This run uses the ASAP7 PDK with modified .lib files. The gates' delay, capacitance and power values were changed, so the results differ from those of the original ASAP7. The other PDK files (.lef, .gds, wire RC) are unchanged.

==> src/rtl/coin_payer.sv <==
// coin_payer: customer-side payer for the vending machine coin interface.
// Holds a wallet of half-yuan and one-yuan coins. On a buy request with
// sufficient funds it inserts coins one per cycle on `coin`, then waits for
// the machine's `drink`/`back` response, credits change to the half-yuan
// count and pulses `done` (or `fail` on short funds, early drink, timeout).
//
// Ports:
//   clk                   rising-edge clock
//   reset                 asynchronous active-low reset
//   load, half_in, one_in wallet load (IDLE only, wins over buy)
//   buy                   purchase request (IDLE only)
//   coin                  coin code: 0 none, 1 half-yuan, 2 one-yuan
//   drink, back           machine dispense pulse and change in half-yuan units
//   busy                  high while paying or waiting for the machine
//   done, fail            one-cycle completion pulses
//   change                `back` captured at the last successful purchase
//   half_left, one_left   current wallet counts
module coin_payer #(
  parameter int unsigned PRICE   = 3,
  parameter int unsigned CNT_W   = 4,
  parameter int unsigned TIMEOUT = 4
) (
  input  logic             clk,
  input  logic             reset,
  input  logic             load,
  input  logic [CNT_W-1:0] half_in,
  input  logic [CNT_W-1:0] one_in,
  input  logic             buy,
  output logic [1:0]       coin,
  input  logic             drink,
  input  logic [1:0]       back,
  output logic             busy,
  output logic             done,
  output logic             fail,
  output logic [1:0]       change,
  output logic [CNT_W-1:0] half_left,
  output logic [CNT_W-1:0] one_left
);

  localparam logic [1:0] S_IDLE = 2'd0;
  localparam logic [1:0] S_PAY  = 2'd1;
  localparam logic [1:0] S_WAIT = 2'd2;

  localparam int unsigned   TW      = (TIMEOUT > 1) ? $clog2(TIMEOUT) : 1;
  localparam logic [TW-1:0] T_LAST  = TW'(TIMEOUT - 1);
  localparam int unsigned   FW      = CNT_W + 2;
  localparam logic [FW-1:0] PRICE_F = FW'(PRICE);
  localparam logic [2:0]    PRICE_R = 3'(PRICE);
  localparam logic [CNT_W-1:0] CNT_MAX = '1;

  logic [1:0]       state_q, state_d;
  logic [2:0]       rem_q, rem_d;
  logic [TW-1:0]    wcnt_q, wcnt_d;
  logic [1:0]       coin_q, coin_d;
  logic             busy_q, busy_d;
  logic             done_q, done_d;
  logic             fail_q, fail_d;
  logic [1:0]       change_q, change_d;
  logic [CNT_W-1:0] half_q, half_d;
  logic [CNT_W-1:0] one_q, one_d;

  logic [FW-1:0]    funds;
  logic [2:0]       rem_src;
  logic [1:0]       next_coin;
  logic [2:0]       rem_after;
  logic [CNT_W:0]   half_sum;
  logic [CNT_W-1:0] half_credit;

  function automatic logic [1:0] pick_coin(input logic [2:0]       rem,
                                           input logic [CNT_W-1:0] h,
                                           input logic [CNT_W-1:0] o);
    if (rem >= 3'd2 && o != '0) begin
      return 2'd2;
    end else if (h != '0) begin
      return 2'd1;
    end else begin
      return 2'd2;
    end
  endfunction

  // The first coin is issued on the buy edge itself, so the coin choice is
  // made from PRICE in IDLE and from the remaining amount in PAY. rem_q is
  // therefore the amount still owed after the coin currently on the bus.
  always_comb begin
    funds       = FW'(half_q) + FW'({one_q, 1'b0});
    rem_src     = (state_q == S_IDLE) ? PRICE_R : rem_q;
    next_coin   = pick_coin(rem_src, half_q, one_q);
    rem_after   = (rem_src > {1'b0, next_coin}) ? (rem_src - {1'b0, next_coin}) : 3'd0;
    half_sum    = {1'b0, half_q} + (CNT_W + 1)'(back);
    half_credit = half_sum[CNT_W] ? CNT_MAX : half_sum[CNT_W-1:0];
  end

  always_comb begin
    state_d  = state_q;
    rem_d    = rem_q;
    wcnt_d   = wcnt_q;
    coin_d   = 2'd0;
    done_d   = 1'b0;
    fail_d   = 1'b0;
    change_d = change_q;
    half_d   = half_q;
    one_d    = one_q;

    case (state_q)
      S_IDLE: begin
        if (load) begin
          half_d = half_in;
          one_d  = one_in;
        end else if (buy) begin
          if (funds < PRICE_F) begin
            fail_d = 1'b1;
          end else begin
            coin_d  = next_coin;
            rem_d   = rem_after;
            state_d = S_PAY;
            if (next_coin == 2'd2) begin
              one_d = one_q - CNT_W'(1);
            end else begin
              half_d = half_q - CNT_W'(1);
            end
          end
        end
      end

      S_PAY: begin
        if (rem_q == 3'd0) begin
          // Edge ending the last coin: a same-cycle drink is accepted here.
          if (drink) begin
            change_d = back;
            half_d   = half_credit;
            done_d   = 1'b1;
            state_d  = S_IDLE;
          end else begin
            wcnt_d  = '0;
            state_d = S_WAIT;
          end
        end else if (drink) begin
          fail_d  = 1'b1;
          state_d = S_IDLE;
        end else begin
          coin_d = next_coin;
          rem_d  = rem_after;
          if (next_coin == 2'd2) begin
            one_d = one_q - CNT_W'(1);
          end else begin
            half_d = half_q - CNT_W'(1);
          end
        end
      end

      S_WAIT: begin
        if (drink) begin
          change_d = back;
          half_d   = half_credit;
          done_d   = 1'b1;
          state_d  = S_IDLE;
        end else if (wcnt_q == T_LAST) begin
          fail_d  = 1'b1;
          state_d = S_IDLE;
        end else begin
          wcnt_d = wcnt_q + TW'(1);
        end
      end

      default: begin
        state_d = S_IDLE;
      end
    endcase

    busy_d = (state_d != S_IDLE);
  end

  always_ff @(posedge clk or negedge reset) begin
    if (!reset) begin
      state_q  <= S_IDLE;
      rem_q    <= '0;
      wcnt_q   <= '0;
      coin_q   <= '0;
      busy_q   <= 1'b0;
      done_q   <= 1'b0;
      fail_q   <= 1'b0;
      change_q <= '0;
      half_q   <= '0;
      one_q    <= '0;
    end else begin
      state_q  <= state_d;
      rem_q    <= rem_d;
      wcnt_q   <= wcnt_d;
      coin_q   <= coin_d;
      busy_q   <= busy_d;
      done_q   <= done_d;
      fail_q   <= fail_d;
      change_q <= change_d;
      half_q   <= half_d;
      one_q    <= one_d;
    end
  end

  assign coin      = coin_q;
  assign busy      = busy_q;
  assign done      = done_q;
  assign fail      = fail_q;
  assign change    = change_q;
  assign half_left = half_q;
  assign one_left  = one_q;

endmodule

==> config.mk <==
export PLATFORM = asap7
export DESIGN_NAME = coin_payer
export DESIGN_NICKNAME = d
export VERILOG_FILES = /design/src/rtl/coin_payer.sv
export SDC_FILE = /design/constraint.sdc
export NUM_CORES = 1
export LEC_CHECK = 0
export ABC_AREA = 1
export ABC_CLOCK_PERIOD_IN_PS = 307
export BUFFER_PORTS_ARGS = -buffer_cell BUFx2_ASAP7_75t_R
export CORE_UTILIZATION = 59
export CORNER = TC
export DETAILED_ROUTE_END_ITERATION = 12
export PLACE_DENSITY = 0.82
export SYNTH_ARGS = -nofsm -noshare
export SYNTH_HDL_FRONTEND = slang
export SYNTH_SLANG_ARGS = --single-unit
export TC_NLDM_LIB_FILES = /design/modified/asap7sc7p5t_AO_RVT_TT_nldm_211120.lib /design/modified/asap7sc7p5t_INVBUF_RVT_TT_nldm_220122.lib /design/modified/asap7sc7p5t_OA_RVT_TT_nldm_211120.lib /design/modified/asap7sc7p5t_SIMPLE_RVT_TT_nldm_211120.lib /design/modified/asap7sc7p5t_SEQ_RVT_TT_nldm_220123.lib
==> constraint.sdc <==
# times in ps, capacitances in fF
create_clock -name clk -period 307 [get_ports clk]
set_input_delay 15.35 -clock clk [delete_from_list [all_inputs] [get_ports clk]]
set_output_delay 15.35 -clock clk [all_outputs]
set_load 10 [all_outputs]
==> asap7_excerpts/config.mk <==
# Some lines of asap7/config.mk
# A value set with ?= is a default, which the design's own settings replace.
export DONT_USE_CELLS          = *x1p*_ASAP7* *xp*_ASAP7*
export DONT_USE_CELLS          += SDF* ICG*
export IO_PLACER_H             ?= M4
export IO_PLACER_V             ?= M5
export MIN_ROUTING_LAYER       ?= M2
export MIN_CLK_ROUTING_LAYER   ?= M4
export MAX_ROUTING_LAYER       ?= M7
==> asap7_excerpts/tech.lef <==
# Some lines of asap7/lef/asap7_tech_1x_201209.lef
LAYER M1
  TYPE ROUTING ;
  DIRECTION VERTICAL ;
  PITCH 0.036 ;
  WIDTH 0.018 ;
END M1
LAYER M2
  TYPE ROUTING ;
  DIRECTION HORIZONTAL ;
  WIDTH 0.018 ;
  PITCH 0.045 0.036 ;
END M2
LAYER M3
  TYPE ROUTING ;
  DIRECTION VERTICAL ;
  PITCH 0.036 ;
  WIDTH 0.018 ;
END M3
LAYER M4
  TYPE ROUTING ;
  DIRECTION HORIZONTAL ;
  PITCH 0.048 ;
  WIDTH 0.024 ;
END M4
LAYER M5
  TYPE ROUTING ;
  DIRECTION VERTICAL ;
  PITCH 0.048 ;
  WIDTH 0.024 ;
END M5
LAYER M6
  TYPE ROUTING ;
  DIRECTION HORIZONTAL ;
  PITCH 0.064 ;
  WIDTH 0.032 ;
END M6
LAYER M7
  TYPE ROUTING ;
  DIRECTION VERTICAL ;
  PITCH 0.064 ;
  WIDTH 0.032 ;
  TYPE ROUTING ;
  DIRECTION VERTICAL ;
END M7
# Some lines of asap7/lef/asap7sc7p5t_28_R_1x_220121a.lef
SITE asap7sc7p5t
  CLASS CORE ;
  SIZE 0.054 BY 0.270 ;
END asap7sc7p5t
==> asap7_excerpts/setRC.tcl <==
# Some lines of asap7/setRC.tcl
# kohm/um and fF/um, for estimates until the routed wires are extracted.
set_layer_rc -layer M2 -resistance 4.62311E-02 -capacitance 1.84542E-01
set_layer_rc -layer M3 -resistance 3.63251E-02 -capacitance 1.53955E-01
set_layer_rc -layer M4 -resistance 2.03083E-02 -capacitance 1.89434E-01
set_layer_rc -layer M5 -resistance 1.93005E-02 -capacitance 1.71593E-01
set_layer_rc -layer M6 -resistance 1.18619E-02 -capacitance 1.76146E-01
set_layer_rc -layer M7 -resistance 1.25311E-02 -capacitance 1.47030E-01
set_wire_rc -signal -resistance 3.23151E-02 -capacitance 1.73323E-01
set_wire_rc -clock -resistance 5.13971E-02 -capacitance 1.44549E-01
==> asap7_excerpts/modified/cells.lib <==
/* Modified .lib (not the original ASAP7 values) */
/* An excerpt, not the whole library; the values are the modified ones that the flow read. It holds,
   for a selection of cell families, the type with the most total area after synthesis of the first
   run. It also covers part of the worst setup path after layout of the first run. Delay tables are
   given for some arcs of that path, cut to the rows and columns near its slews and loads. Where
   several tables fit an arc's edges, the slowest sets its delay; tables that set no delay on this
   path are left out. Further tables are examples, with their first few index points only. Units and
   nominal conditions, the same in each file, are given once. Everything else is left out. */
/* /design/modified/asap7sc7p5t_AO_RVT_TT_nldm_211120.lib (modified) */
library (asap7sc7p5t_AO_RVT_TT_nldm_211120) {
  delay_model : table_lookup;
  capacitive_load_unit (1,ff);
  leakage_power_unit : "1pW";
  time_unit : "1ps";
  voltage_unit : "1V";
  input_threshold_pct_fall : 50;
  input_threshold_pct_rise : 50;
  nom_voltage : 0.7;
  output_threshold_pct_fall : 50;
  output_threshold_pct_rise : 50;
  slew_lower_threshold_pct_fall : 10;
  slew_lower_threshold_pct_rise : 10;
  slew_upper_threshold_pct_fall : 90;
  slew_upper_threshold_pct_rise : 90;
  lu_table_template (delay_template_7x7_x1) {
    variable_1 : input_net_transition;
    variable_2 : total_output_net_capacitance;
  }
  cell (AO21x1_ASAP7_75t_R) {
    area : 0.08748;
    leakage_power () {
      value : 124.973;
    }
    pin (Y) {
      direction : output;
      function : "(A1 * A2) + (B)";
      timing () {
        related_pin : "A1";
        timing_sense : positive_unate;
        timing_type : combinational;
        cell_rise (delay_template_7x7_x1) {
          index_1 ("5, 10");
          index_2 ("0.72, 1.44");
          values ( \
            "17.3334, 20.7354", \
            "18.4851, 21.8855" \
          );
        }
      }
    }
    pin (A1) {
      direction : input;
      capacitance : 0.617188;
      rise_capacitance : 0.617188;
      fall_capacitance : 0.607702;
    }
    pin (A2) {
      direction : input;
      capacitance : 0.632722;
      rise_capacitance : 0.632722;
      fall_capacitance : 0.632267;
    }
    pin (B) {
      direction : input;
      capacitance : 0.633518;
      rise_capacitance : 0.626606;
      fall_capacitance : 0.633518;
    }
  }
}
/* /design/modified/asap7sc7p5t_INVBUF_RVT_TT_nldm_220122.lib (modified) */
library (asap7sc7p5t_INVBUF_RVT_TT_nldm_211120) {
  lu_table_template (delay_template_7x7_x1) {
    variable_1 : input_net_transition;
    variable_2 : total_output_net_capacitance;
  }
  cell (BUFx6f_ASAP7_75t_R) {
    area : 0.1458;
    leakage_power () {
      value : 487.034;
    }
    pin (Y) {
      direction : output;
      function : "A";
      timing () {
        related_pin : "A";
        timing_sense : positive_unate;
        timing_type : combinational;
        cell_rise (delay_template_7x7_x1) {
          index_1 ("5, 10");
          index_2 ("2.88, 5.76, 11.52");
          values ( \
            "11.898, 13.8594, 17.3039", \
            "13.3001, 15.2575, 18.7069" \
          );
        }
      }
    }
    pin (A) {
      direction : input;
      capacitance : 1.15476;
      rise_capacitance : 1.15362;
      fall_capacitance : 1.15476;
    }
  }
  cell (INVx1_ASAP7_75t_R) {
    area : 0.04374;
    leakage_power () {
      value : 50.1356;
    }
    pin (Y) {
      direction : output;
      function : "!A";
      timing () {
        related_pin : "A";
        timing_sense : negative_unate;
        timing_type : combinational;
        cell_fall (delay_template_7x7_x1) {
          index_1 ("10, 20, 40");
          index_2 ("0.72, 1.44");
          values ( \
            "7.17311, 9.44843", \
            "9.39867, 12.4381", \
            "12.3402, 16.575" \
          );
        }
      }
    }
    pin (A) {
      direction : input;
      capacitance : 0.533138;
      rise_capacitance : 0.533138;
      fall_capacitance : 0.532896;
    }
  }
}
/* /design/modified/asap7sc7p5t_OA_RVT_TT_nldm_211120.lib (modified) */
library (asap7sc7p5t_OA_RVT_TT_nldm_211120) {
  lu_table_template (delay_template_7x7_x1) {
    variable_1 : input_net_transition;
    variable_2 : total_output_net_capacitance;
  }
  cell (OAI21x1_ASAP7_75t_R) {
    area : 0.11664;
    leakage_power () {
      value : 130.279;
    }
    pin (Y) {
      direction : output;
      function : "(!A1 * !A2) + (!B)";
      timing () {
        related_pin : "B";
        timing_sense : negative_unate;
        timing_type : combinational;
        when : "(!A1 * A2)";
        cell_rise (delay_template_7x7_x1) {
          index_1 ("5, 10, 20");
          index_2 ("0.72, 1.44");
          values ( \
            "6.41322, 8.04599", \
            "8.28676, 10.0557", \
            "10.9658, 13.3814" \
          );
        }
      }
    }
    pin (A1) {
      direction : input;
      capacitance : 1.3905;
      rise_capacitance : 1.3905;
      fall_capacitance : 1.37131;
    }
    pin (A2) {
      direction : input;
      capacitance : 1.19062;
      rise_capacitance : 1.19062;
      fall_capacitance : 1.19053;
    }
    pin (B) {
      direction : input;
      capacitance : 1.56336;
      rise_capacitance : 1.56069;
      fall_capacitance : 1.56336;
    }
  }
}
/* /design/modified/asap7sc7p5t_SIMPLE_RVT_TT_nldm_211120.lib (modified) */
library (asap7sc7p5t_SIMPLE_RVT_TT_nldm_211120) {
  lu_table_template (delay_template_7x7_x1) {
    variable_1 : input_net_transition;
    variable_2 : total_output_net_capacitance;
  }
  power_lut_template (power_template_7x7_x1) {
    variable_1 : input_transition_time;
    variable_2 : total_output_net_capacitance;
  }
  cell (AND3x1_ASAP7_75t_R) {
    area : 0.08748;
    leakage_power () {
      value : 70.532;
    }
    pin (Y) {
      direction : output;
      function : "(A * B * C)";
      timing () {
        related_pin : "A";
        timing_sense : positive_unate;
        timing_type : combinational;
        cell_rise (delay_template_7x7_x1) {
          index_1 ("5, 10");
          index_2 ("0.72, 1.44");
          values ( \
            "21.9032, 25.6856", \
            "23.199, 27.0287" \
          );
        }
      }
    }
    pin (A) {
      direction : input;
      capacitance : 0.719501;
      rise_capacitance : 0.718704;
      fall_capacitance : 0.719501;
    }
    pin (B) {
      direction : input;
      capacitance : 0.674678;
      rise_capacitance : 0.674678;
      fall_capacitance : 0.660143;
    }
    pin (C) {
      direction : input;
      capacitance : 0.673794;
      rise_capacitance : 0.673794;
      fall_capacitance : 0.657918;
    }
  }
  cell (FAx1_ASAP7_75t_R) {
    area : 0.20412;
    leakage_power () {
      value : 171.873;
    }
    pin (CON) {
      direction : output;
      function : "(!A * !B) + (!A * !CI) + (!B * !CI)";
      timing () {
        related_pin : "CI";
        timing_sense : negative_unate;
        timing_type : combinational;
        when : "(!A * B)";
        cell_rise (delay_template_7x7_x1) {
          index_1 ("10, 20");
          index_2 ("0.72, 1.44, 2.88");
          values ( \
            "15.0542, 19.4082, 27.9811", \
            "17.3177, 21.7371, 30.2983" \
          );
        }
      }
    }
    pin (SN) {
      direction : output;
      function : "(A * B * !CI) + (A * !B * CI) + (!A * B * CI) + (!A * !B * !CI)";
    }
    pin (A) {
      direction : input;
      capacitance : 1.95485;
      rise_capacitance : 1.95092;
      fall_capacitance : 1.95485;
    }
    pin (B) {
      direction : input;
      capacitance : 2.13648;
      rise_capacitance : 2.13557;
      fall_capacitance : 2.13648;
    }
    pin (CI) {
      direction : input;
      capacitance : 1.59907;
      rise_capacitance : 1.59676;
      fall_capacitance : 1.59907;
    }
  }
  cell (NAND2x1_ASAP7_75t_R) {
    area : 0.08748;
    leakage_power () {
      value : 93.0602;
    }
    pin (Y) {
      direction : output;
      function : "(!A) + (!B)";
      timing () {
        related_pin : "A";
        timing_sense : negative_unate;
        timing_type : combinational;
        cell_rise (delay_template_7x7_x1) {
          index_1 ("10, 20");
          index_2 ("0.72, 1.44, 2.88, 5.76");
          values ( \
            "7.13457, 8.94086, 12.3406, 19.1079", \
            "9.29291, 11.0652, 14.507, 21.274" \
          );
        }
      }
      internal_power () {
        related_pin : "B";
        rise_power (power_template_7x7_x1) {
          index_1 ("5, 10, 20");
          index_2 ("0.72, 1.44, 2.88");
          values ( \
            "0.149299, 0.155238, 0.160048", \
            "0.143426, 0.148079, 0.153461", \
            "0.137615, 0.141156, 0.146519" \
          );
        }
      }
    }
    pin (A) {
      direction : input;
      capacitance : 0.881263;
      rise_capacitance : 0.881263;
      fall_capacitance : 0.849034;
    }
    pin (B) {
      direction : input;
      capacitance : 0.881395;
      rise_capacitance : 0.88007;
      fall_capacitance : 0.881395;
    }
  }
  cell (NOR2x1_ASAP7_75t_R) {
    area : 0.08748;
    leakage_power () {
      value : 71.3946;
    }
    pin (Y) {
      direction : output;
      function : "(!A * !B)";
      timing () {
        related_pin : "B";
        timing_sense : negative_unate;
        timing_type : combinational;
        cell_fall (delay_template_7x7_x1) {
          index_1 ("40, 80");
          index_2 ("1.44, 2.88, 5.76");
          values ( \
            "11.9404, 15.9846, 22.2002", \
            "15.8359, 21.4137, 29.7086" \
          );
        }
      }
      internal_power () {
        related_pin : "B";
        rise_power (power_template_7x7_x1) {
          index_1 ("5, 10, 20");
          index_2 ("0.72, 1.44");
          values ( \
            "0.260012, 0.265108", \
            "0.251769, 0.25961", \
            "0.246109, 0.250287" \
          );
        }
      }
    }
    pin (A) {
      direction : input;
      capacitance : 1.22166;
      rise_capacitance : 1.17577;
      fall_capacitance : 1.22166;
    }
    pin (B) {
      direction : input;
      capacitance : 1.24096;
      rise_capacitance : 1.24096;
      fall_capacitance : 1.23795;
    }
  }
  cell (OR2x2_ASAP7_75t_R) {
    area : 0.08748;
    leakage_power () {
      value : 126.156;
    }
    pin (Y) {
      direction : output;
      function : "(A) + (B)";
    }
    pin (A) {
      direction : input;
      capacitance : 0.506717;
      rise_capacitance : 0.495458;
      fall_capacitance : 0.506717;
    }
    pin (B) {
      direction : input;
      capacitance : 0.520764;
      rise_capacitance : 0.520764;
      fall_capacitance : 0.519559;
    }
  }
  cell (OR3x1_ASAP7_75t_R) {
    area : 0.08748;
    pin (Y) {
      direction : output;
      function : "(A) + (B) + (C)";
      timing () {
        related_pin : "C";
        timing_sense : positive_unate;
        timing_type : combinational;
        cell_fall (delay_template_7x7_x1) {
          index_1 ("10, 20");
          index_2 ("1.44, 2.88");
          values ( \
            "28.0969, 33.2141", \
            "29.8887, 34.9847" \
          );
        }
      }
    }
    pin (A) {
      direction : input;
      capacitance : 0.591509;
      rise_capacitance : 0.591509;
      fall_capacitance : 0.589412;
    }
    pin (B) {
      direction : input;
      capacitance : 0.553062;
      rise_capacitance : 0.541743;
      fall_capacitance : 0.553062;
    }
    pin (C) {
      direction : input;
      capacitance : 0.553348;
      rise_capacitance : 0.540973;
      fall_capacitance : 0.553348;
    }
  }
  cell (TIEHIx1_ASAP7_75t_R) {
    area : 0.04374;
    leakage_power () {
      value : 0.815455;
    }
    pin (H) {
      direction : output;
      function : "1";
    }
  }
  cell (XNOR2x2_ASAP7_75t_R) {
    area : 0.16038;
    leakage_power () {
      value : 243.633;
    }
    pin (Y) {
      direction : output;
      function : "(A * B) + (!A * !B)";
      timing () {
        related_pin : "A";
        timing_sense : positive_unate;
        timing_type : combinational;
        when : "B";
        cell_rise (delay_template_7x7_x1) {
          index_1 ("5, 10");
          index_2 ("1.44, 2.88, 5.76");
          values ( \
            "14.7471, 17.2359, 21.5099", \
            "15.5247, 18.0131, 22.288" \
          );
        }
      }
    }
    pin (A) {
      direction : input;
      capacitance : 1.13801;
      rise_capacitance : 1.13302;
      fall_capacitance : 1.13801;
    }
    pin (B) {
      direction : input;
      capacitance : 1.10021;
      rise_capacitance : 1.10021;
      fall_capacitance : 0.977851;
    }
  }
}
/* /design/modified/asap7sc7p5t_SEQ_RVT_TT_nldm_220123.lib (modified) */
library (asap7sc7p5t_SEQ_RVT_TT_nldm_220123) {
  lu_table_template (delay_template_7x7) {
    variable_1 : input_net_transition;
    variable_2 : total_output_net_capacitance;
  }
  power_lut_template (passive_power_template_7x1) {
    variable_1 : input_transition_time;
  }
  cell (DFFASRHQNx1_ASAP7_75t_R) {
    area : 0.37908;
    leakage_power () {
      value : 262.585;
    }
    pin (QN) {
      direction : output;
      function : "IQN";
      timing () {
        related_pin : "CLK";
        timing_sense : non_unate;
        timing_type : rising_edge;
        cell_fall (delay_template_7x7) {
          index_1 ("10, 20, 40");
          index_2 ("2.88, 5.76");
          values ( \
            "66.877, 79.9033", \
            "70.137, 83.1656", \
            "75.6347, 88.6671" \
          );
        }
      }
    }
    pin (CLK) {
      direction : input;
      capacitance : 0.430496;
      rise_capacitance : 0.430496;
      fall_capacitance : 0.428819;
      internal_power () {
        when : "(!D * !RESETN * !SETN * !QN)";
        rise_power (passive_power_template_7x1) {
          index_1 ("5, 10");
          values ( \
            "0.240313, 0.237697" \
          );
        }
      }
    }
    pin (D) {
      direction : input;
      capacitance : 0.522361;
      rise_capacitance : 0.522361;
      fall_capacitance : 0.519642;
    }
    pin (RESETN) {
      direction : input;
      capacitance : 0.688005;
      rise_capacitance : 0.688005;
      fall_capacitance : 0.685711;
    }
    pin (SETN) {
      direction : input;
      capacitance : 1.00389;
      rise_capacitance : 1.00183;
      fall_capacitance : 1.00389;
    }
    ff (IQN,IQNN) {
      clear : "!SETN";
      clocked_on : "CLK";
      next_state : "!D";
      preset : "!RESETN";
    }
  }
}
Results with the modified .lib:
; After elaboration in Yosys (flattened, before gate mapping)
; Cells that the tools add are included.
[totals]
ramBits = 0
output_inout_bits = 15
regBits = 22
latchBits = 0
romBits = 0
n_memories = 0
elab_cells = 107
input_bits = 15
[classes]
n_eq_ne = 15
order_cmp = 3
div_mod_pow = 0
n_shift = 0
mul = 0
bitwise_logic = 0
n_reduce_logical = 14
n_mux = 59
n_addsub = 6
[ops]
columns = op, count
row1 = two-way mux 4 bit, 14
row2 = two-way mux 2 bit, 21
row3 = two-way mux 3 bit, 7
row4 = "!= test 2 bit, second input constant", 8
row5 = one-hot mux 2 bit (2 select lines), 3
row6 = one-hot mux 4 bit (3 select lines), 1
row7 = AND reduction 5 bit, 2
row8 = "!= test 3 bit, second input constant", 3
row9 = two-way mux 1 bit, 8
row10 = one-hot mux 4 bit (2 select lines), 1
row11 = nonzero test 4 bit, 2
row12 = "subtractor 4 x 1 -> 4 bit, second input constant", 2
row13 = adder 4 x 5 -> 6 bit, 1
row14 = "equality test 2 bit, second input constant", 3
row15 = "less-than comparator 6 x 2 -> 1 bit, second input constant", 1
row16 = one-hot mux 2 bit (3 select lines), 1
row17 = one-hot mux 3 bit (2 select lines), 1
row18 = AND reduction 6 bit, 1
row19 = nonzero test 2 bit, 3
row20 = adder 4 x 2 -> 5 bit, 1
row21 = AND reduction 4 bit, 1
row22 = ">= comparator 3 x 2 -> 1 bit, second input constant", 1
row23 = greater-than comparator 3 x 2 -> 1 bit, 1
row24 = zero test 3 bit, 1
row25 = 9 further kinds, 9

; Logic depth before layout (Yosys ltp)
; Gate-level depths: netlist of the first run.
[logic_depth]
word_depth = 11
ltp_mapped = 14
depth_no_buf = 13

; Least setup slack after synthesis of the first run
; Ideal clock, no wire load.
[synth_path]
path_type = register to register
from = reg half_q[0], in the netlist half_left[0]
to = reg half_q[2], in the netlist half_left[2]
stages_incl_launch_ff = 15
setup_time_ps = 17.8
arrival_ps = 242.6
path_slack_ps = 46.6
path_buffers = 1
synth_period_minus_slack_ps = 260.4
required_ps = 289.2
path_cell_list = DFFASRHQNx1 BUFx6f INVx1 NAND2x1 FAx1 NAND2x1 INVx1 NAND2x1 NAND2x1 INVx1 NOR2x1 NOR2x1 NAND3x1 NOR2x1 NOR2x1
[synth_via]
elab_chain_cells = 9
word_cells_on_any_way = 19
classes_between = add/sub (3) / order compare (1) / eq/ne (2) / mux (11) / reduce/logical (2)
[synth_lines]
columns = element, line_no
row1 = from (decl), 59  ; logic [CNT_W-1:0] half_q, half_d;
row2 = from (signal assigned), 194  ; half_q <= half_d;
row3 = branches (longest 9 deep; another with adder 4 x 5 -> 6 bit), -
; Parallel ways; which one is timed is not known. The select of a mux whose other input is x is not followed.
; A chain may end at the register's enable or synchronous reset.

; Worst setup path after layout of the first run
[layout_path]
from = reg one_q[0], in the netlist one_left[0]
to = reg rem_q[2]
[layout_via]
elab_chain_cells = 9
word_cells_on_any_way = 16
classes_between = add/sub (2) / order compare (2) / eq/ne (1) / mux (8) / reduce/logical (3)
[layout_lines]
columns = element, line_no
row1 = from (decl), 60  ; logic [CNT_W-1:0] one_q, one_d;
row2 = from (signal assigned), 195  ; one_q <= one_d;
row3 = nonzero test 4 bit, 72  ; if (rem >= 3'd2 && o != '0) begin
row4 = logical AND 1 bit, 72
row5 = two-way mux 2 bit, 72
row6 = subtractor 3 x 2 -> 3 bit or greater-than comparator 3 x 2 -> 1 bit (tied branches), 88  ; rem_after = (rem_src > {1'b0, next_coin}) ? (rem_src - {1'b0, next_coin}) : 3'd0;
row7 = two-way mux 3 bit, 88
row8 = two-way mux 3 bit, 110  ; if (funds < PRICE_F) begin
row9 = two-way mux 3 bit, 109  ; end else if (buy) begin
row10 = two-way mux 3 bit, 106  ; if (load) begin
row11 = one-hot mux 3 bit (2 select lines), 104  ; case (state_q)
row12 = to (signal assigned), 187  ; rem_q <= rem_d;
row13 = to (decl), 52  ; logic [2:0] rem_q, rem_d;
; Several ways; a longest one is shown, not always the timed one. The select of a mux whose other input is x is not followed.

; Use of the excerpt's cells after synthesis of the first run
[synth_cells_by_type]
columns = cell, count, area_um2
row1 = DFFASRHQNx1, 22, 8.340
row2 = NAND2x1, 73, 6.386
row3 = NOR2x1, 30, 2.624
row4 = INVx1, 34, 1.487
row5 = OAI21x1, 6, 0.700
row6 = XNOR2x2, 3, 0.481
row7 = BUFx6f, 3, 0.437
row8 = FAx1, 2, 0.408
row9 = AO21x1, 4, 0.350
row10 = OR2x2, 3, 0.262
row11 = OR3x1, 2, 0.175
row12 = AND3x1, 1, 0.087
row13 = TIEHIx1, 1, 0.044
row14 = other types (13), 63, 8.471
row15 = total, 247, 30.254

; Worst setup path after layout of the first run, arc by arc
; With extracted wires. A load is pins plus wire; the timer also models wire resistance, so a delay can differ from the table's value at that load.
[layout_launch]
path_type = register to register
launch_clock_arrival_ps = 38.7
[layout_path_arcs]
columns = cell, arc, edges, input_wire_delay_ps, input_slew_ps, fanout, load_fF, arc_delay_ps, t_out_ps
row1 = DFFASRHQNx1, CLK->QN, rise->fall, 0.0, 32.7, 4, 5.63, 85.9, 124.6
row2 = NAND2x2, A->Y, fall->rise, 0.3, 55.4, 3, 2.98, 17.2, 142.1
row3 = INVx1, A->Y, rise->fall, 0.2, 17.8, 1, 1.09, 10.3, 152.6
row4 = NAND2x1, A->Y, fall->rise, 0.1, 11.1, 1, 1.75, 9.9, 162.6
row5 = NAND2x2, A->Y, rise->fall, 0.1, 13.1, 6, 6.93, 10.1, 172.8
row6 = NAND2x2, B->Y, fall->rise, 0.3, 16.1, 10, 17.50, 25.6, 198.7
row7 = NOR2x1, B->Y, rise->fall, 1.3, 52.3, 1, 1.68, 13.9, 213.8
row8 = FAx1, CI->CON, fall->rise, 0.1, 14.8, 1, 0.60, 15.4, 229.3
row9 = INVx1, A->Y, rise->fall, 0.0, 27.1, 1, 0.59, 9.8, 239.2
row10 = OR3x1, C->Y, fall->fall, 0.0, 10.0, 1, 1.65, 28.8, 268.0
row11 = OAI21x1, B->Y, fall->rise, 0.1, 16.9, 1, 0.64, 9.9, 278.0
[layout_capture]
arrival_ps = 278.1
required_ps = 326.7
path_slack_ps = 48.6

Results with the modified .lib:
==> results.yml, run 1 <==
synthesis:
  syn_avg_cell_area_um2: 0.122
  synthCells: 247
  synth_simple_gate_area_frac: 0.534
  yosys_warnings: 1
  synth_seq_cells: 22
  fraction_of_the_yosys_area_taken_by_sequential_cells: 0.276
  adder_and_majority_cell_fraction_of_the_synthesized_area: 0.0135
  synth-compound-area-share: 0.0414
  syn-cell-area_um2: 30.3
  synth_comb_area_leader: "simple AND/OR/NAND/NOR gates"
  post_synth_num_cell_types: 26
  synthXorXnorAreaFrac: 0.0318
grt:
  grt_util_all_layers: 0.0763
  globalRoute.totalOverflow: 0
  wire_length_of_the_first_global_routing_pass_um: 845
  grt_max_degree: 23
  grt_pass1_vias: 1999
outcome:
  failed_checks: "negative hold slack"
  run_status: "finished with violations"
clocking:
  number_of_post_cts_setup_repair_buffers: 0
  cts.htree.levels: 1
  worst_skew_pair_latency_ps: 39
  cts_root_buffer: "BUFx2_ASAP7_75t_R"
  cts_tree: "done"
  cts_repair_resize_count: 0
  clkSlewWorstSetupHoldPaths_ps: 33
  cts-root-to-sink-buffers: 2
  cts.sinks: 22
  cts_hold_buffers: 11
  tritoncts.num_buffers: 3
timing:
  final.setup.tns_ps: 0
  maxSlewHeadroom: 0.755
  tightest_slew_ps: 78.5
  hold_viol: 1
  finClkSkew_ps: 4.23
  total_count_of_max_transition_violations_in_the_final_report: 0
  max_clock_freq_mhz: 3870
  report.final.setup_viol: 0
  rsz_0062_raised_after_global_routing: "no"
  worst_hold_slack_ps: -0.363
  clock_period_minus_final_worst_setup_slack_ps: 258
  min_period_over_period: 0.842
pwr:
  sequentialPowerShare: 0.192
  power.internal_mw: 0.341
  p_leak_nw: 23.0
  combPwrFrac: 0.764
  fraction_of_power_consumed_by_the_clock_network: 0.044
  max-vdd-ir-drop_mv: 5.10
  power_density_mw_per_mm2: 23800
  power.switching_mw: 0.509
  power_switching_share: 0.599
routing:
  m4_length_um: 38
  drc: 0
  detail_route.wirelength.m2_um: 187
  detail_route.first_pass.iterations: 2
  routed_wire_length_per_instance_um: 1.36
  detail_route.wirelength_um: 492
  drtAntennaViolNets: 0
  post_drt_via_cell_ratio: 5.47
  detail_route.iter0.violations: 28
  vias: 1986
  m3_wl_post_dr_um: 247
worst_setup_path:
  critPathCaptureType: "flip-flop"
  setup.worst_path.class: "reg -> reg"
  crit_chain: "NAND2x2, INVx1, NAND2x1, NAND2x2, NAND2x2, NOR2x1, FAx1, INVx1, OR3x1, OAI21x1"
  start_kind: "flip-flop"
  timing.critical_path.max_delay_family: "simple AND/OR/NAND/NOR gates"
  timing.critical_path.fanout_max: 10
  crit_buf_inv: 2
  worst_r2r_path_depth: 10
  worstReg2RegStart: "one_left[0]$_DFFE_PN0P_"
  reg2reg_setup_slack_ps: 49
  critPathMaxStageDelay_ps: 86
  worst-endpoint-arrival_ps: 278
  critical-path-slowest-cell: "DFFASRHQNx1_ASAP7_75t_R"
  cp_common_cell: "NAND2x2_ASAP7_75t_R"
  rr_endpoint: "rem_q[2]$_DFFE_PN0P_"
  critPathRequiredTime_ps: 327
finish:
  finalNetCount: 329
  syn2layout_area_growth_pct: 17.8
  most_common_cell_after_layout_fill_and_taps_aside: "NAND2x1_ASAP7_75t_R"
  drive_above_1_share: 0.315
  antenna_cells: 0
  stdcell_count: 363
  mostFrequentLayoutCells: "NAND2x1_ASAP7_75t_R, BUFx2_ASAP7_75t_R, INVx1_ASAP7_75t_R"
placed_design:
  placed_cells_incl_taps: 348
  placement.io_buffers: 29
  dp_hpwl_um: 404
  gp_congestion: 0.507
flow_run:
  max_cap_viol_count: 0
worst_hold_path:
  worstHoldPathType: "in -> async"
floorplan:
  core_um2: 50.0
  die_width_um: 9.16
  std_cell_rows: 26
  die_y_um: 9.16
  io_pins: 30
  fp.dieArea_um2: 83.9
  initial_utilization: 0.605
-- registers in the layout (all words and copies together), names as in the netlist --
name / flops
done: 1
state_q: 2
busy: 1
coin: 2
one_left: 4
half_left: 4
change: 2
wcnt_q: 2
fail: 1
rem_q: 3
-- power by group through the flow --
| stage | sequential (mW) | combinational, mW | clock (mW) |
|---|---|---|---|
| 3_3_place_gp | 0.165 | 0.644 | 0 |
| 6_report | 0.163 | 0.649 | 0.0375 |
| 2_1_floorplan | 0.158 | 0.590 | 0 |
| 3_5_place_dp | 0.165 | 0.649 | 0 |
| 4_1_cts | 0.163 | 0.653 | 0.0383 |
| 5_1_grt | 0.166 | 0.680 | 0.0408 |
-- layout make-up --
| type | count | area (µm²) |
|---|---|---|
| Multi-Input combinational cell | 171 | 18.8 |
| Inverter | 48 | 2.46 |
| Timing Repair Buffer | 44 | 3.27 |
| Clock buffer | 3 | 0.219 |
| Clock inverter | 1 | 0.0729 |
| Tie cell | 22 | 0.962 |
| Fill cell | 325 | 14.4 |
| Sequential cell | 22 | 8.34 |
| Tap cell | 52 | 1.52 |
-- how the worst max path moves through the flow --
stage	slack [ps]	endpoint	from	depth (start not counted)
2_1_floorplan	47	half_left[2]$_DFFE_PN0P_	half_left[0]$_DFFE_PN0P_	14
3_3_place_gp	56	rem_q[2]$_DFFE_PN0P_	one_left[0]$_DFFE_PN0P_	10
3_5_place_dp	53	rem_q[2]$_DFFE_PN0P_	one_left[0]$_DFFE_PN0P_	10
4_1_cts	49	rem_q[2]$_DFFE_PN0P_	one_left[0]$_DFFE_PN0P_	10
5_1_grt	37	half_left[2]$_DFFE_PN0P_	half_left[0]$_DFFE_PN0P_	13
6_report	49	rem_q[2]$_DFFE_PN0P_	one_left[0]$_DFFE_PN0P_	10
-- tightest hold or removal path, stage by stage --
cell and delay, ps:
BUFx2_ASAP7_75t_R 11, BUFx2_ASAP7_75t_R 12, BUFx2_ASAP7_75t_R 37
-- cells in the mapped netlist --
library cell              n  area [µm²]
AND3x1_ASAP7_75t_R        1      0.0875
AO21x1_ASAP7_75t_R        4       0.350
BUFx3_ASAP7_75t_R         2       0.175
BUFx6f_ASAP7_75t_R        3       0.437
DFFASRHQNx1_ASAP7_75t_R  22        8.34
FAx1_ASAP7_75t_R          2       0.408
INVx1_ASAP7_75t_R        34        1.49
INVx2_ASAP7_75t_R         9       0.525
INVx3_ASAP7_75t_R         3       0.219
INVx4_ASAP7_75t_R         1      0.0875
INVx8_ASAP7_75t_R         1       0.146
NAND2x1_ASAP7_75t_R      73        6.39
NAND2x2_ASAP7_75t_R      18        2.62
NAND3x1_ASAP7_75t_R      16        2.57
NAND3x2_ASAP7_75t_R       2       0.583
NOR2x1_ASAP7_75t_R       30        2.62
NOR2x2_ASAP7_75t_R        4       0.583
OA21x2_ASAP7_75t_R        2       0.204
OAI21x1_ASAP7_75t_R       6       0.700
OR2x2_ASAP7_75t_R         3       0.262
OR2x6_ASAP7_75t_R         1       0.175
OR3x1_ASAP7_75t_R         2       0.175
OR4x1_ASAP7_75t_R         1       0.102
TIEHIx1_ASAP7_75t_R       1      0.0437
XNOR2x2_ASAP7_75t_R       3       0.481
XOR2x2_ASAP7_75t_R        3       0.481
-- metrics by stage --
| step | worst slack, ps | power (mW) | instance area (µm²) | util |
|---|---|---|---|---|
| after floorplan | 46.6 | 0.748 | 31.2 | - |
| after global placement | 56.3 | 0.808 | 34.5 | 0.690 |
| after detailed placement | 52.5 | 0.815 | 34.5 | 0.690 |
| after CTS | 48.6 | 0.855 | 35.6 | 0.712 |
| after global routing | 37.3 | 0.887 | 35.6 | 0.712 |
| final | 48.6 | 0.850 | 35.6 | 0.712 |
-- cell families (layout without fill, tap and decap cells) --
logic type | count (synthesis) | count (layout)
flip-flops | 22 | 22
XOR/XNOR | 6 | 6
AO/OA/AOI/OAI | 12 | 12
adder cells (fa/ha/maj) | 2 | 2
buffers and inverters | 53 | 96
other | 1 | 22
AND/OR/NAND/NOR | 151 | 151
-- layer usage --
metal  share of wire  vias to the layer above  GRT usage
M7                 0                        -          0
M6                 0                        0          0
M5             0.039                        0     0.0270
M4             0.077                       18     0.0163
M3              0.50                       79      0.158
M2              0.38                     1068      0.168
M1                 -                      821          -
No activity file was read; power rests on OpenSTA's default activity.
==> run 2, diff against run 1 <==
--- a/config.mk
+++ b/config.mk
@@ -6,12 +6,12 @@
 export NUM_CORES = 1
 export LEC_CHECK = 0
 export ABC_AREA = 1
-export ABC_CLOCK_PERIOD_IN_PS = 307
+export ABC_CLOCK_PERIOD_IN_PS = 220
 export BUFFER_PORTS_ARGS = -buffer_cell BUFx2_ASAP7_75t_R
-export CORE_UTILIZATION = 59
+export CORE_UTILIZATION = 53
 export CORNER = TC
 export DETAILED_ROUTE_END_ITERATION = 12
-export PLACE_DENSITY = 0.82
+export PLACE_DENSITY = 0.78
 export SYNTH_ARGS = -nofsm -noshare
 export SYNTH_HDL_FRONTEND = slang
 export SYNTH_SLANG_ARGS = --single-unit
==> constraint.sdc (replaced) <==
# times in ps, capacitances in fF
create_clock -name clk -period 220 [get_ports clk]
set_input_delay 11 -clock clk [delete_from_list [all_inputs] [get_ports clk]]
set_output_delay 11 -clock clk [all_outputs]
set_load 10 [all_outputs]
Results with the modified .lib:
==> run 2 against run 1 <==
Effect of this change:
- the flow now finishes without violations
- setup slack worse by 41 ps
- clock power grew 69%
- first-iteration DRC count grew 50%
- critical path depth up 3
- routed wire length is 1.8% higher
- final area is 6.2% higher
- clock skew down 0.81 ps
- die area rose by 8.8%
- critical endpoint is now half_left[1]$_DFFE_PN0P_
- global-route usage fell by 0.32 points
- combinational power rose by 56%
==> results.yml, run 2 (synthesized netlist as in run 1, its figures left out) <==
outcome:
  run_status: "finished, final reports clean"
grt:
  wire_length_of_the_first_global_routing_pass_um: 851
  globalRoute.totalOverflow: 0
  grt_max_degree: 23
  grt_util_all_layers: 0.0731
  grt_pass1_vias: 2013
timing:
  hold_viol: 0
  clock_period_minus_final_worst_setup_slack_ps: 212
  maxSlewHeadroom: 0.761
  tightest_slew_ps: 76.4
  max_clock_freq_mhz: 4720
  finClkSkew_ps: 3.42
  rsz_0062_raised_after_global_routing: "no"
  report.final.setup_viol: 0
  min_period_over_period: 0.964
  worst_slack_ps: 8.01
  total_count_of_max_transition_violations_in_the_final_report: 0
routing:
  vias: 2083
  detail_route.first_pass.iterations: 2
  routed_wire_length_per_instance_um: 1.29
  post_drt_via_cell_ratio: 5.37
  detail_route.wirelength_um: 501
  detail_route.iter0.violations: 42
  drtAntennaViolNets: 0
  drc: 0
worst_setup_path:
  critPathRequiredTime_ps: 247
  worst_r2r_path_depth: 13
  worst-endpoint-arrival_ps: 239
  setup.worst_path.class: "reg -> reg"
  worstReg2RegStart: "half_left[0]$_DFFE_PN0P_"
  crit_path_start: "half_left[0]$_DFFE_PN0P_"
  timing.critical_path.fanout_max: 5
  start_kind: "flip-flop"
  crit_path_end: "half_left[1]$_DFFE_PN0P_"
  rr_endpoint: "half_left[1]$_DFFE_PN0P_"
  reg2reg_setup_slack_ps: 8
  critPathCaptureType: "flip-flop"
placed_design:
  place_worst_setup_slack_ps: 9.34
  gp_congestion: 0.504
  placement.io_buffers: 29
  dp_hpwl_um: 403
finish:
  multi_input_comb_area_um2: 18.8
  most_common_cell_after_layout_fill_and_taps_aside: "NAND2x1_ASAP7_75t_R"
  sequential_cell_area_um2: 8.34
  fillerInstances: 296
  finalNetCount: 352
  antenna_cells: 0
  syn2layout_area_growth_pct: 25.1
  drive_above_1_share: 0.368
  mostFrequentLayoutCells: "NAND2x1_ASAP7_75t_R, BUFx2_ASAP7_75t_R, INVx1_ASAP7_75t_R"
floorplan:
  io_pins: 30
  std_cell_rows: 27
  initial_utilization: 0.553
  die_width_um: 9.56
  fp.dieArea_um2: 91.3
  core_um2: 54.7
  die_y_um: 9.56
clocking:
  tritoncts.num_buffers: 3
  clkSlewWorstSetupHoldPaths_ps: 31
  worst_skew_pair_latency_ps: 39
  cts.htree.levels: 1
  cts.sinks: 22
  cts_tree: "done"
  cts_root_buffer: "BUFx2_ASAP7_75t_R"
  cts-root-to-sink-buffers: 2
pwr:
  p_leak_nw: 26.3
  power_density_mw_per_mm2: 33700
  post-layout-total-power_mw: 1.28
  max-vdd-ir-drop_mv: 7.29
flow_run:
  max_cap_viol_count: 0
worst_hold_path:
  worstHoldPathType: "in -> reg"
run 2: changes by cell type in the layout (fill, tap and decap cells not counted):
| cell | before | now |
|---|---|---|
| BUFx3_ASAP7_75t_R | 4 | 19 |
| BUFx2_ASAP7_75t_R | 43 | 50 |
| INVx1_ASAP7_75t_R | 34 | 32 |
| BUFx6f_ASAP7_75t_R | 0 | 1 |
| BUFx8_ASAP7_75t_R | 0 | 1 |
| INVx2_ASAP7_75t_R | 9 | 10 |
| INVx3_ASAP7_75t_R | 4 | 3 |
| INVx5_ASAP7_75t_R | 0 | 1 |
run 2: how the worst min path moves through the flow:
stage                     start                 endpoint  slack [ps]  depth (start not counted)
final                     drink           busy$_DFF_PN0_           1                          4
after global placement    reset  one_left[1]$_DFFE_PN0P_          22                          1
after CTS                 drink           busy$_DFF_PN0_         0.6                          4
after detailed placement  reset  one_left[0]$_DFFE_PN0P_          22                          1
after floorplan           reset           busy$_DFF_PN0_         -10                          0
after global routing      drink           busy$_DFF_PN0_        0.04                          4
run 2: critical path, stage by stage (launching register included):
cell,delay [ps]
DFFASRHQNx1_ASAP7_75t_R,62
BUFx6f_ASAP7_75t_R,21
INVx5_ASAP7_75t_R,7
NAND2x1_ASAP7_75t_R,7
FAx1_ASAP7_75t_R,23
BUFx3_ASAP7_75t_R,21
NAND3x1_ASAP7_75t_R,8
NAND3x1_ASAP7_75t_R,9
NAND3x1_ASAP7_75t_R,7
NAND2x1_ASAP7_75t_R,8
NOR2x1_ASAP7_75t_R,7
NAND2x1_ASAP7_75t_R,6
NAND2x1_ASAP7_75t_R,6
INVx2_ASAP7_75t_R,5
run 2: area by class of cell:
type                       count  area share
tap                           54      0.0416
timing repair buffer          67       0.138
clock buffer                   4      0.0104
sequential                    22       0.220
tie                           22      0.0254
multi-input combinational    171       0.497
inverter                      48      0.0671
run 2: timing repair:
action / 4_1_cts / 5_1_grt
hold buffers: 18 / 0
resized for setup: 0 / 2
setup buffers: 0 / 4
setup endpoints to repair: 0 / 2
endpoints found under the hold margin: 36 / 0
run 2: metrics by stage:
step / TNS, ps / util / instances / hold slack [ps] / area [µm²]
after floorplan: -31.6 / - / 268 / -9.53 / 31.2
after CTS: 0 / 0.685 / 384 / 0.560 / 37.5
after global routing: 0 / 0.691 / 388 / 0.0449 / 37.8
final: 0 / 0.691 / 388 / 1.24 / 37.8
after global placement: 0 / 0.653 / 362 / 21.8 / 35.8
after detailed placement: 0 / 0.653 / 362 / 21.9 / 35.8
run 2: layer usage:
layer / vias up / part of all wire / global-route usage / routed length [µm]
M1: 867 / - / - / -
M2: 1118 / 0.38 / 0.159 / 190
M3: 85 / 0.51 / 0.156 / 256
M4: 13 / 0.090 / 0.0207 / 45
M5: 0 / 0.018 / 0.0173 / 9
M6: 0 / 0 / 0 / 0
M7: - / 0 / 0 / 0
run 2: report_power, final:
group | switching, mW | leakage (nW) | internal [mW] | total [mW]
Combinational | 0.650 | 22.4 | 0.357 | 1.01
Clock | 0.0365 | 0.528 | 0.0267 | 0.0632
Sequential | 0.0403 | 3.31 | 0.166 | 0.206
Total | 0.726 | 26.3 | 0.549 | 1.28
==> run 3, diff against run 2 <==
--- a/config.mk
+++ b/config.mk
@@ -6,7 +6,7 @@
 export NUM_CORES = 1
 export LEC_CHECK = 0
 export ABC_AREA = 1
-export ABC_CLOCK_PERIOD_IN_PS = 220
+export ABC_CLOCK_PERIOD_IN_PS = 195
 export BUFFER_PORTS_ARGS = -buffer_cell BUFx2_ASAP7_75t_R
 export CORE_UTILIZATION = 53
 export CORNER = TC
==> constraint.sdc (replaced) <==
# times in ps, capacitances in fF
create_clock -name clk -period 195 [get_ports clk]
set_input_delay 9.75 -clock clk [delete_from_list [all_inputs] [get_ports clk]]
set_output_delay 9.75 -clock clk [all_outputs]
set_load 10 [all_outputs]
Results with the modified .lib:
==> run 3 against run 2 <==
Effect of this change:
- critical path depth shrank 4
- first-iteration DRC count fell by 62%
- power grew 31%
- die area is the same
- the flow now finishes with violations (negative setup slack)
- routed wire length rose by 17%
- non-clock buffer count grew 40
- largest cell class unchanged
- core utilization increased by 9.0 points
- clock skew is essentially flat
- combinational power is 37% higher
- sequential share of layout area decreased by 2.5 points
- count of clock-buffer cells in the layout down 1
- worst hold slack worse by 0.74 ps
==> results.yml, run 3 (synthesized netlist as in run 1, its figures left out) <==
routing:
  drc: 0
  detail_route.wirelength_um: 585
  detail_route.iter0.violations: 16
  post_drt_via_cell_ratio: 5.36
  vias: 2293
  drtAntennaViolNets: 0
  routed_wire_length_per_instance_um: 1.37
  detail_route.first_pass.iterations: 4
floorplan:
  die_y_um: 9.56
  std_cell_rows: 27
  fp.dieArea_um2: 91.3
  die_width_um: 9.56
  core_um2: 54.7
  initial_utilization: 0.553
  io_pins: 30
timing:
  max_clock_freq_mhz: 4730
  clock_period_minus_final_worst_setup_slack_ps: 211
  finClkSkew_ps: 3.45
  hold_viol: 0
  report.final.setup_viol: 14
  maxSlewHeadroom: 0.746
  total_count_of_max_transition_violations_in_the_final_report: 0
  rsz_0062_raised_after_global_routing: "yes"
  tightest_slew_ps: 81.2
  worst_slack_ps: -16.4
  min_period_over_period: 1.08
worst_setup_path:
  critPathRequiredTime_ps: 219
  timing.critical_path.fanout_max: 3
  rr_endpoint: "rem_q[2]$_DFFE_PN0P_"
  reg2reg_setup_slack_ps: -16
  crit_path_end: "rem_q[2]$_DFFE_PN0P_"
  crit_path_start: "half_left[1]$_DFFE_PN0P_"
  start_kind: "flip-flop"
  worst-endpoint-arrival_ps: 235
  worst_r2r_path_depth: 9
  worstReg2RegStart: "half_left[1]$_DFFE_PN0P_"
  critPathCaptureType: "flip-flop"
  setup.worst_path.class: "reg -> reg"
grt:
  groute.layer.m2.usage: 0.190
  m3_usage: 0.181
  grt_max_degree: 23
  gr-usage-m4: 0.0202
  top_usage_layer: "M2"
  globalRoute.totalOverflow: 0
  grt_util_all_layers: 0.0851
  grt_pass1_vias: 2226
  wire_length_of_the_first_global_routing_pass_um: 975
clocking:
  tritoncts.num_buffers: 3
  worst_skew_pair_latency_ps: 40
  cts-root-to-sink-buffers: 2
  cts.htree.levels: 1
  cts_root_buffer: "BUFx2_ASAP7_75t_R"
  clkSlewWorstSetupHoldPaths_ps: 33
  cts.sinks: 22
  cts_tree: "done"
placed_design:
  gp_congestion: 0.544
  dp_hpwl_um: 427
  placed_cells_incl_taps: 390
  placement.io_buffers: 29
  dpl-instance-area_um2: 38.3
  place_worst_setup_slack_ps: -13.4
finish:
  mostFrequentLayoutCells: "NAND2x1_ASAP7_75t_R, BUFx3_ASAP7_75t_R, BUFx2_ASAP7_75t_R"
  most_common_cell_after_layout_fill_and_taps_aside: "NAND2x1_ASAP7_75t_R"
  finalNetCount: 392
  syn2layout_area_growth_pct: 41.3
  multi_input_comb_area_um2: 19.4
  drive_above_1_share: 0.468
  post-route-cell-area_um2: 42.7
  sequential_cell_area_um2: 8.34
  stdcell_count: 428
  fillerInstances: 262
  antenna_cells: 0
outcome:
  failed_checks: "negative setup slack"
  run_status: "finished with violations"
pwr:
  max-vdd-ir-drop_mv: 8.18
  p_leak_nw: 35.0
  power_density_mw_per_mm2: 39000
flow_run:
  max_cap_viol_count: 0
worst_hold_path:
  worstHoldPathType: "in -> reg"
run 3: changes by cell type in the layout (fill, tap and decap cells not counted), sizes merged:
cell  change
BUF      +39
INV       +1
run 3: area by class of cell:
class / instances / share of cell area
tie cells: 22 / 0.0225
clock buffers: 3 / 0.00512
repair buffers: 107 / 0.222
inverters: 48 / 0.0617
flip-flops and latches: 22 / 0.195
multi-input cells: 171 / 0.455
clock inverters: 1 / 0.00171
well taps: 54 / 0.0368
run 3: per-stage QoR:
step | hold WS [ps] | TNS, ps | util | total power, mW
after floorplan | -10.8 | -251 | - | 1.18
after global placement | 21.0 | -62.0 | 0.700 | 1.44
after detailed placement | 21.3 | -81.4 | 0.700 | 1.45
after CTS | 0.0540 | -116 | 0.763 | 1.62
after global routing | -0.0138 | -235 | 0.781 | 1.73
final | 0.499 | -138 | 0.781 | 1.67
run 3: routing by layer:
| metal | up-vias | routed length, µm |
|---|---|---|
| M1 | 946 | - |
| M2 | 1248 | 223 |
| M3 | 86 | 309 |
| M4 | 13 | 43 |
| M5 | 0 | 9 |
| M6 | 0 | 0 |
| M7 | - | 0 |
run 3: worst min path at each step:
| stage | endpoint | cells past startpoint | slack, ps | from |
|---|---|---|---|---|
| global route | one_left[0]$_DFFE_PN0P_ | 6 | -0.01 | one_in[0] |
| CTS | one_left[0]$_DFFE_PN0P_ | 6 | 0.05 | one_in[0] |
| floorplan | busy$_DFF_PN0_ | 0 | -11 | reset |
| global placement | one_left[0]$_DFFE_PN0P_ | 1 | 21 | reset |
| detailed placement | one_left[0]$_DFFE_PN0P_ | 1 | 21 | reset |
| finish | change[1]$_DFFE_PN0P_ | 4 | 0.5 | back[1] |
run 3: where the power goes:
part | internal [mW] | switching [mW] | leakage, nW | total (mW)
sequential | 0.187 | 0.0369 | 3.31 | 0.224
clock | 0.0173 | 0.0449 | 0.319 | 0.0622
combinational | 0.565 | 0.814 | 31.4 | 1.38
total | 0.769 | 0.896 | 35.0 | 1.67
run 3: worst max-delay path, stage by stage, from the launching register on:
cell and delay (ps):
DFFASRHQNx1_ASAP7_75t_R 66, BUFx3_ASAP7_75t_R 19, NAND2x2_ASAP7_75t_R 6, OR2x6_ASAP7_75t_R 22, NAND2x2_ASAP7_75t_R 10, NOR2x1_ASAP7_75t_R 10, FAx1_ASAP7_75t_R 15, INVx1_ASAP7_75t_R 10
OR3x1_ASAP7_75t_R 27, OAI21x1_ASAP7_75t_R 10
run 3: timing repair:
| item | in CTS | in global routing |
|---|---|---|
| hold endpoints to repair | 38 | 0 |
| resized for setup | 22 | 13 |
| pin swaps | 13 | 7 |
| setup buffers | 8 | 6 |
| endpoints found under the setup margin | 17 | 26 |
| cloned | 0 | 0 |
| hold buffers | 20 | 0 |
